## config.mk

```make
export PLATFORM = asap7
export DESIGN_NAME = pipe_stage_reg
export DESIGN_NICKNAME = d
export VERILOG_FILES = /design/src/rtl/pipe_stage_reg_pkg.sv /design/src/rtl/pipe_stage_reg_sat_counter.sv /design/src/rtl/pipe_stage_reg.sv
export SDC_FILE = /design/constraint.sdc
export NUM_CORES = 1
export LEC_CHECK = 0
export BUFFER_PORTS_ARGS = -buffer_cell BUFx2_ASAP7_75t_R
export CAP_MARGIN = 40
export CORE_ASPECT_RATIO = 0.8
export CORE_MARGIN = 2
export CORE_UTILIZATION = 50
export CORNER = TC
export CTS_BUF_LIST = BUFx8_ASAP7_75t_R
export CTS_CLUSTER_DIAMETER = 20
export DETAILED_ROUTE_END_ITERATION = 10
export GPL_TIMING_DRIVEN = 0
export PLACE_DENSITY_LB_ADDON = 0.3
export SLEW_MARGIN = 30
export SYNTH_ARGS = -nofsm -noshare
export SYNTH_HDL_FRONTEND = slang
export SYNTH_SLANG_ARGS = --single-unit
```

## constraint.sdc

```tcl
# times in ps, capacitances in fF
create_clock -name clock -period 560 [get_ports clock]
set_input_delay 84 -clock clock [delete_from_list [all_inputs] [get_ports clock]]
set_output_delay 84 -clock clock [all_outputs]
set_load 0.5 [all_outputs]
```

## src/rtl/pipe_stage_reg_pkg.sv

```systemverilog
// pipe_stage_reg_pkg
//   Shared definitions for the generic valid/ready pipeline stage register:
//   - PIPE_BUBBLE: all-zero payload. Stages slice it to their DATA_W.
//   - `PIPE_SAT_INC(val, w): saturating increment of a w-bit value.
//   - Field offsets used by the decoder to pack and unpack the ID/EX and
//     EX/MEM payloads that travel through pipe_stage_reg.
//   - main_act_e: the next-state action for the main entry.
`ifndef PIPE_STAGE_REG_PKG_SV
`define PIPE_STAGE_REG_PKG_SV

// Holds at all-ones instead of wrapping back to zero.
`define PIPE_SAT_INC(val, w) (((val) == {(w){1'b1}}) ? (val) : ((val) + (w)'(1)))

package pipe_stage_reg_pkg;

  // Widest payload any stage carries. Each stage slices its own width.
  localparam int unsigned PIPE_MAX_DATA_W = 256;
  localparam logic [PIPE_MAX_DATA_W-1:0] PIPE_BUBBLE = '0;

  // ID/EX payload layout (LSB offset and width of each field).
  localparam int unsigned IDEX_PC_LSB   = 0;
  localparam int unsigned IDEX_PC_W     = 32;
  localparam int unsigned IDEX_RS1_LSB  = IDEX_PC_LSB + IDEX_PC_W;
  localparam int unsigned IDEX_RS1_W    = 5;
  localparam int unsigned IDEX_RS2_LSB  = IDEX_RS1_LSB + IDEX_RS1_W;
  localparam int unsigned IDEX_RS2_W    = 5;
  localparam int unsigned IDEX_RD_LSB   = IDEX_RS2_LSB + IDEX_RS2_W;
  localparam int unsigned IDEX_RD_W     = 5;
  localparam int unsigned IDEX_IMM_LSB  = IDEX_RD_LSB + IDEX_RD_W;
  localparam int unsigned IDEX_IMM_W    = 17;
  localparam int unsigned IDEX_DATA_W   = IDEX_IMM_LSB + IDEX_IMM_W;

  // EX/MEM payload layout.
  localparam int unsigned EXMEM_ALU_LSB = 0;
  localparam int unsigned EXMEM_ALU_W   = 32;
  localparam int unsigned EXMEM_RD_LSB  = EXMEM_ALU_LSB + EXMEM_ALU_W;
  localparam int unsigned EXMEM_RD_W    = 5;
  localparam int unsigned EXMEM_MEM_LSB = EXMEM_RD_LSB + EXMEM_RD_W;
  localparam int unsigned EXMEM_MEM_W   = 3;
  localparam int unsigned EXMEM_DATA_W  = EXMEM_MEM_LSB + EXMEM_MEM_W;

  // What the main entry does on the next clock edge.
  typedef enum logic [1:0] {
    ACT_HOLD  = 2'd0,
    ACT_FLUSH = 2'd1,
    ACT_LOAD  = 2'd2,
    ACT_DRAIN = 2'd3
  } main_act_e;

endpackage

`endif

```

## src/rtl/pipe_stage_reg_sat_counter.sv

```systemverilog
// pipe_sat_counter
//   CNT_W-bit up counter that saturates at all-ones and never wraps.
//   Ports:
//     clock   - rising-edge clock
//     reset_n - asynchronous active-low reset, clears the count
//     inc     - increment enable for this cycle
//     count   - current count (register output)
module pipe_sat_counter #(
  parameter int unsigned CNT_W = 16
) (
  input  logic             clock,
  input  logic             reset_n,
  input  logic             inc,
  output logic [CNT_W-1:0] count
);

  logic [CNT_W-1:0] count_q;
  logic [CNT_W-1:0] count_d;

  always_comb begin
    count_d = count_q;
    if (inc) begin
      count_d = `PIPE_SAT_INC(count_q, CNT_W);
    end
  end

  always_ff @(posedge clock or negedge reset_n) begin
    if (!reset_n) begin
      count_q <= '0;
    end else begin
      count_q <= count_d;
    end
  end

  assign count = count_q;

endmodule

```

## src/rtl/pipe_stage_reg.sv

```systemverilog
// pipe_stage_reg
//   Generic valid/ready pipeline register with flush, stall and kill, plus a
//   saturating starvation counter. Carries an opaque DATA_W payload.
//   Optional skid entry enabled by defining YSYX_22040931_PIPE_SKID_EN; this
//   makes in_ready a registered signal (no path from out_ready/stall).
//   Ports:
//     clock, reset_n        - rising-edge clock, async active-low reset
//     flush                 - drop held and incoming beats this cycle
//     stall                 - hold the stage, block the output transfer
//     kill                  - accepted incoming beat becomes a bubble
//     in_valid/in_ready/in_data    - upstream handshake and payload
//     out_valid/out_ready/out_data - downstream handshake and payload
//     occupancy             - beats currently held (0..1, or 0..2 with skid)
//     bubble_cnt            - saturating count of starved output cycles
module pipe_stage_reg
  import pipe_stage_reg_pkg::*;
#(
  parameter int unsigned DATA_W          = 64,
  parameter int unsigned CNT_W           = 16,
  parameter int unsigned CLEAR_ON_BUBBLE = 1
) (
  input  logic              clock,
  input  logic              reset_n,
  input  logic              flush,
  input  logic              stall,
  input  logic              kill,
  input  logic              in_valid,
  output logic              in_ready,
  input  logic [DATA_W-1:0] in_data,
  output logic              out_valid,
  input  logic              out_ready,
  output logic [DATA_W-1:0] out_data,
  output logic [1:0]        occupancy,
  output logic [CNT_W-1:0]  bubble_cnt
);

  localparam bit                CLEAR       = (CLEAR_ON_BUBBLE != 0);
  localparam logic [DATA_W-1:0] BUBBLE_DATA = PIPE_BUBBLE[DATA_W-1:0];

  logic              main_v_q;
  logic              main_v_d;
  logic [DATA_W-1:0] main_data_q;
  logic [DATA_W-1:0] main_data_d;

  logic              fire_in;
  logic              fire_out;
  logic              in_ready_w;
  logic [DATA_W-1:0] in_payload;
  logic [DATA_W-1:0] main_empty_data;
  logic              bubble_inc;

  assign fire_out = main_v_q & out_ready & ~stall;
  assign fire_in  = in_valid & in_ready_w & ~flush;

  // Payload written for an incoming beat; a killed beat is a bubble.
  assign in_payload      = (kill && CLEAR) ? BUBBLE_DATA : in_data;
  assign main_empty_data = CLEAR ? BUBBLE_DATA : main_data_q;

`ifdef YSYX_22040931_PIPE_SKID_EN

  logic              skid_v_q;
  logic              skid_v_d;
  logic [DATA_W-1:0] skid_data_q;
  logic [DATA_W-1:0] skid_data_d;
  logic [DATA_W-1:0] skid_empty_data;

  assign skid_empty_data = CLEAR ? BUBBLE_DATA : skid_data_q;

  // Ready depends only on skid occupancy: while skid is free a beat can
  // always land somewhere, whatever the downstream does this cycle.
  assign in_ready_w = ~skid_v_q | flush;

  always_comb begin
    main_v_d    = main_v_q;
    main_data_d = main_data_q;
    skid_v_d    = skid_v_q;
    skid_data_d = skid_data_q;
    if (flush) begin
      main_v_d    = 1'b0;
      main_data_d = main_empty_data;
      skid_v_d    = 1'b0;
      skid_data_d = skid_empty_data;
    end else if (fire_out) begin
      if (skid_v_q) begin
        // Skid is older than anything arriving now, so it moves up first.
        main_v_d    = 1'b1;
        main_data_d = skid_data_q;
        if (fire_in) begin
          skid_v_d    = ~kill;
          skid_data_d = in_payload;
        end else begin
          skid_v_d    = 1'b0;
          skid_data_d = skid_empty_data;
        end
      end else if (fire_in) begin
        main_v_d    = ~kill;
        main_data_d = in_payload;
      end else begin
        main_v_d    = 1'b0;
        main_data_d = main_empty_data;
      end
    end else if (fire_in) begin
      if (!main_v_q) begin
        main_v_d    = ~kill;
        main_data_d = in_payload;
      end else begin
        skid_v_d    = ~kill;
        skid_data_d = in_payload;
      end
    end
  end

  always_ff @(posedge clock or negedge reset_n) begin
    if (!reset_n) begin
      skid_v_q    <= 1'b0;
      skid_data_q <= '0;
    end else begin
      skid_v_q    <= skid_v_d;
      skid_data_q <= skid_data_d;
    end
  end

  assign occupancy = 2'(main_v_q) + 2'(skid_v_q);

`else

  main_act_e main_act;

  assign in_ready_w = ~main_v_q | (out_ready & ~stall) | flush;

  always_comb begin
    main_act = ACT_HOLD;
    if (flush) begin
      main_act = ACT_FLUSH;
    end else if (fire_in) begin
      main_act = ACT_LOAD;
    end else if (fire_out) begin
      main_act = ACT_DRAIN;
    end
  end

  always_comb begin
    main_v_d    = main_v_q;
    main_data_d = main_data_q;
    case (main_act)
      ACT_FLUSH, ACT_DRAIN: begin
        main_v_d    = 1'b0;
        main_data_d = main_empty_data;
      end
      ACT_LOAD: begin
        main_v_d    = ~kill;
        main_data_d = in_payload;
      end
      default: begin
        main_v_d    = main_v_q;
        main_data_d = main_data_q;
      end
    endcase
  end

  assign occupancy = {1'b0, main_v_q};

`endif

  always_ff @(posedge clock or negedge reset_n) begin
    if (!reset_n) begin
      main_v_q    <= 1'b0;
      main_data_q <= '0;
    end else begin
      main_v_q    <= main_v_d;
      main_data_q <= main_data_d;
    end
  end

  // Starved: downstream would take a beat but there is none to give.
  assign bubble_inc = out_ready & ~stall & ~main_v_q & ~flush;

  pipe_sat_counter #(
    .CNT_W (CNT_W)
  ) u_bubble_cnt (
    .clock   (clock),
    .reset_n (reset_n),
    .inc     (bubble_inc),
    .count   (bubble_cnt)
  );

  assign in_ready  = in_ready_w;
  assign out_valid = main_v_q;
  assign out_data  = main_data_q;

endmodule

```

; Yosys cells after proc, flatten, opt, wreduce, memory -nomap -nowiden
; Cells that the tools add are included.
; W data, S select, Z words.
[word_totals]
output_inout_bits = 84
regBits = 81
wordCells = 31
[classes]
bitwise_logic = 14
n_eq_ne = 4
reduce_logical = 3
n_mux = 6
n_addsub = 1
[op_table]
columns = op, n
row1 = $pmux W64 S2, 1
row2 = $mux W64, 1
row3 = $add A16 B1 Y16 const B, 1
row4 = $eq A16 B16 Y1 const B, 1
row5 = $and A1 B1 Y1, 7
row6 = $mux W2, 3
row7 = $not A1 Y1, 5
row8 = $eq A2 B2 Y1 const B, 2
row9 = $eq A2 B1 Y1 const B, 1
row10 = $or A1 B1 Y1, 2
row11 = $pmux W1 S2, 1
row12 = $reduce_and A2 Y1, 1
row13 = $reduce_bool A2 Y1, 1
row14 = $reduce_or A2 Y1, 1

; Depth between registers and ports, before layout
[depth]
ltp_word = 11
ltp_mapped = 7
ltp_nobuf = 6

; Hierarchy
; Synthesis repeated with hierarchy kept, for this count alone.
[unflattened]
cells_unflattened = 341
hier_area_um2 = 53.786
[modules_own_cells]
columns = module, cells_per_inst, area_per_inst_um2, instances
row1 = pipe_stage_reg, 257, 41.378, 1
row2 = pipe_sat_counter, 84, 12.408, 1

; Worst setup path after synthesis
; No wires, ideal clock.
[synth_path]
path_type = register -> register
from = register u_bubble_cnt.count_q[1] (netlist: u_bubble_cnt.count[1])
to = register u_bubble_cnt.count_q[14] (netlist: u_bubble_cnt.count[14])
slack_ps = 281.2
required_ps = 535.1
setup_ps = 24.9
stages_incl_launch_ff = 6
arrival_ps = 253.9
cell_sequence = DFFASRHQNx1 -> OR4x1 -> OR5x1 -> BUFx6f -> OR5x1 -> XNOR2x1
[synth_between]
elab_chain_cells = 3
word_cells_on_any_way = 4
classes_between = add/sub: 1 / eq/ne: 1 / bitwise: 1 / reduce/logical: 1
[synth_lines]
columns = element, line
row1 = start: declaration, pipe_stage_reg_sat_counter.sv:17  ; logic [CNT_W-1:0] count_q;
row2 = start signal: assignment, pipe_stage_reg_sat_counter.sv:31  ; count_q <= count_d;
row3 = "parallel branches: the longest is 3 deep, another holds $add A16 B1 Y16", n/a
; Parallel ways; which one is timed is not known.
; A chain may end at the register's enable or synchronous reset.

; Final worst setup path
[layout_path]
from = register main_v_q (netlist: out_valid)
to = output in_ready
[layout_between]
elab_chain_cells = 3
[layout_lines]
columns = element, line
row1 = start: declaration, pipe_stage_reg.sv:40  ; logic main_v_q;
row2 = start signal: assignment, pipe_stage_reg.sv:170  ; main_v_q <= main_v_d;
row3 = $not A1 Y1, pipe_stage_reg.sv:129  ; assign in_ready_w = ~main_v_q | (out_ready & ~stall) | flush;
row4 = $or A1 B1 Y1 (2 in a row), pipe_stage_reg.sv:129
row5 = end: declaration, pipe_stage_reg.sv:28  ; output logic in_ready,
; Every way passes these cells.

==> flow_metrics.tcl <==
set metrics [dict create \
    status "completed" \
    totalWireLength_mm 1.308 \
    clockRootBuffer "BUFx8" \
    static-leakage-power_nw 48.16 \
    drtIter0Drc 80 \
    worstPathArrival_ps 210 \
    worstSkewPairLatency_ps 54 \
    fp.dieArea_um2 199.6 \
    ys_warn_count 1 \
    port_buffers 153 \
    yosys_register_bits 81 \
    grt_pass1_wl_mm 1.976 \
    rr_worst_depth 5 \
    h-tree-depth 3 \
    cts_tree "built" \
    period_share 0.5249 \
    drcViolationCount 0 \
    crit_type "reg -> out" \
    setup_viol 0 \
    drtPass1Iterations 3 \
    overflow 0 \
    worstSetupEndpointType "output port" \
    slew_violations 0 \
    io_pins 155 \
    max_freq_ghz 3.402 \
    avgSynthCellArea_um2 0.1649 \
    cts_resized 0 \
    reg2reg_slack_ps 269 \
    vias_per_cell 6.278 \
    track_usage 0.07904 \
    final_net_count 627 \
    critical_path.max_stage_delay_ps 72 \
    power_density_nw_per_um2 5202 \
    ant_nets 0 \
    crit_end "in_ready" \
    hold_viol_final 0 \
    wl_per_cell_um 2.093 \
    clkTransAtPathRegs_ps 18 \
    fin_util 0.7293 \
    core_um2 97.04 \
    cp_cell_sequence "AO21x1, NOR2x1, INVx1, BUFx2" \
    start_util 0.5267 \
    start_kind "flip-flop" \
    yosysSeqAreaShare 0.6007 \
    rows 32 \
    dp_hpwl_mm 1.070 \
    max_slew_margin 0.7756 \
    nFillCells 496 \
    hold_buffers 0 \
    reg2reg_from "u_bubble_cnt.count[1]$_DFFE_PN0P_" \
    final.min_clock_period_ps 293.9 \
    irDropWorstVdd_mv 2.912 \
    diodes 0 \
    via_count 3924 \
    clockBufferDepth 2 \
    crit_required_ps 476 \
    maxCapViolCount 0 \
    die_y_um 13.04 \
    worst_slack_ps 266.1 \
    clock_skew_ps 4.291 \
    grt_pass1_vias 3687 \
    cts_num_sinks 81 \
    cts_buffers 9 \
    worst_slew_pin_slew_ps 71.81 \
    postCtsSetupBuffers 0 \
    synthCells 310 \
    worstPathMaxFanout 4 \
    synth_cell_types 28 \
    crit_slowest_cell "DFFASRHQNx1" \
    die_w_um 15.30 \
    final.setup.tns_ps 0 \
    cp-startpoint "out_valid$_DFFE_PN0P_" \
    area_growth_pct 38.45 \
    min_path_type "in -> async" \
    place_congestion 0.5468 \
    place_ws_ps 252.4 \
    drive_gt1_frac 0.3743 \
    rr_endpoint "u_bubble_cnt.count[14]$_DFFE_PN0P_" \
    grt_max_degree 36 \
    rsz0062_at_grt "false" \
    synth_area_um2 51.12 \
]
## cell usage after synthesis, drive strengths merged
| library cell | instances | area share |
|---|---|---|
| NOR2 | 4 | 0.0068 |
| OR4 | 9 | 0.020 |
| BUF | 19 | 0.032 |
| AND4 | 1 | 0.0020 |
| INV | 87 | 0.075 |
| AND3 | 1 | 0.0017 |
| AO21 | 2 | 0.0034 |
| OR2 | 2 | 0.0040 |
| AND5 | 5 | 0.011 |
| DFFASRHQN | 81 | 0.60 |
| NOR3 | 4 | 0.013 |
| TIELO | 1 | 0.00086 |
| AO22 | 64 | 0.16 |
| OR5 | 3 | 0.0068 |
| AND2 | 3 | 0.0051 |
| NAND2 | 2 | 0.0034 |
| XNOR2 | 6 | 0.019 |
| TIEHI | 1 | 0.00086 |
| AOI21 | 5 | 0.011 |
| OR3 | 6 | 0.011 |
| OA21 | 4 | 0.0080 |
## routing by layer
layer | global-route usage | up-vias | wire (µm)
M7 | 0 | - | 0
M4 | 0.04264 | 106 | 160
M2 | 0.1637 | 2072 | 455
M5 | 0.04109 | 0 | 129
M6 | 0 | 0 | 0
M1 | - | 1427 | -
M3 | 0.1449 | 319 | 562
## critical path, delay by kind of cell (launching register included)
kind                   cells  cell delay, ps
AOI/OAI and AO/OA          1              34
buffers and inverters      2              34
and+or+nand+nor            1              15
DFF                        1              72
## cell usage in the layout, fill, tap and decap left out
cell type / count
TIEHIx1: 81
INVx5: 1
DFFASRHQNx1: 81
XNOR2x2: 4
BUFx8: 10
AND4x1: 1
NOR3x1: 4
CKINVDCx6p67: 1
INVx3: 2
AND5x1: 5
AO22x1: 64
NAND2x1: 2
INVx1: 87
BUFx16f: 2
BUFx2: 167
OR3x1: 5
INVx2: 1
NOR2x1: 4
AOI21x1: 5
AO21x1: 2
AND2x2: 3
BUFx3: 2
OR3x4: 1
OR2x4: 1
AND3x1: 1
BUFx6f: 3
OR4x2: 6
OR5x1: 3
OA21x2: 4
OR2x2: 1
XNOR2x1: 2
TIELOx1: 1
INVx4: 1
OR4x1: 3
## metrics by stage
| stage | total power [mW] | area [µm²] | instances | hold WS, ps |
|---|---|---|---|---|
| 6_report | 0.3681 | 70.77 | 625 | 27.10 |
| 5_1_grt | 0.3828 | 70.77 | 625 | 26.61 |
| 4_1_cts | 0.3714 | 70.77 | 625 | 28.13 |
| 3_5_place_dp | 0.2425 | 68.29 | 609 | 66.82 |
| 3_3_place_gp | 0.2396 | 67.64 | 607 | 66.95 |
| 2_1_floorplan | 0.2034 | 54.62 | 390 | 62.02 |
## final cells by class
class	count	area, µm²	share of cell area
tie cells	82	3.587	0.05068
clock inverters	6	0.7290	0.01030
well taps	64	1.866	0.02637
multi-input cells	121	14.89	0.2103
inverters	87	3.820	0.05398
clock buffers	10	1.750	0.02472
flip-flops and latches	81	30.71	0.4339
repair buffers	155	11.81	0.1669
plain buffers	19	1.618	0.02287
## sequential cells by signal (all words and copies together) (netlist names)
signal and flops:
out_valid 1, u_bubble_cnt.count 16, out_data 64
## cells by family (layout without fill, tap and decap cells)
logic type                count (synthesis)  in the layout  share of synthesized area
AOI/OAI and AO/OA                        75             75                     0.1871
xor gates and xnor gates                  6              6                    0.01940
buffers and inverters                   106            277                     0.1064
DFF                                      81             81                     0.6007
other                                     2             82                   0.001711
and+or+nand+nor                          40             40                    0.08471
## worst min-delay path by stage
stage	from	end	slack (ps)	depth (start not counted)
after floorplan	u_bubble_cnt.count[8]$_DFFE_PN0P_	u_bubble_cnt.count[8]$_DFFE_PN0P_	62	1
after global placement	u_bubble_cnt.count[8]$_DFFE_PN0P_	u_bubble_cnt.count[8]$_DFFE_PN0P_	67	1
after detailed placement	u_bubble_cnt.count[8]$_DFFE_PN0P_	u_bubble_cnt.count[8]$_DFFE_PN0P_	67	1
after CTS	reset_n	u_bubble_cnt.count[4]$_DFFE_PN0P_	28	1
after global routing	reset_n	u_bubble_cnt.count[4]$_DFFE_PN0P_	27	1
final	reset_n	u_bubble_cnt.count[4]$_DFFE_PN0P_	27	1
## power by group
group	internal (mW)	switching, mW	total, mW	leakage [nW]
registers	0.133	0.0137	0.147	12.3
logic	0.0474	0.0447	0.0921	32.8
clock network	0.0660	0.0632	0.129	2.97
No activity file was read; power rests on OpenSTA's default activity.
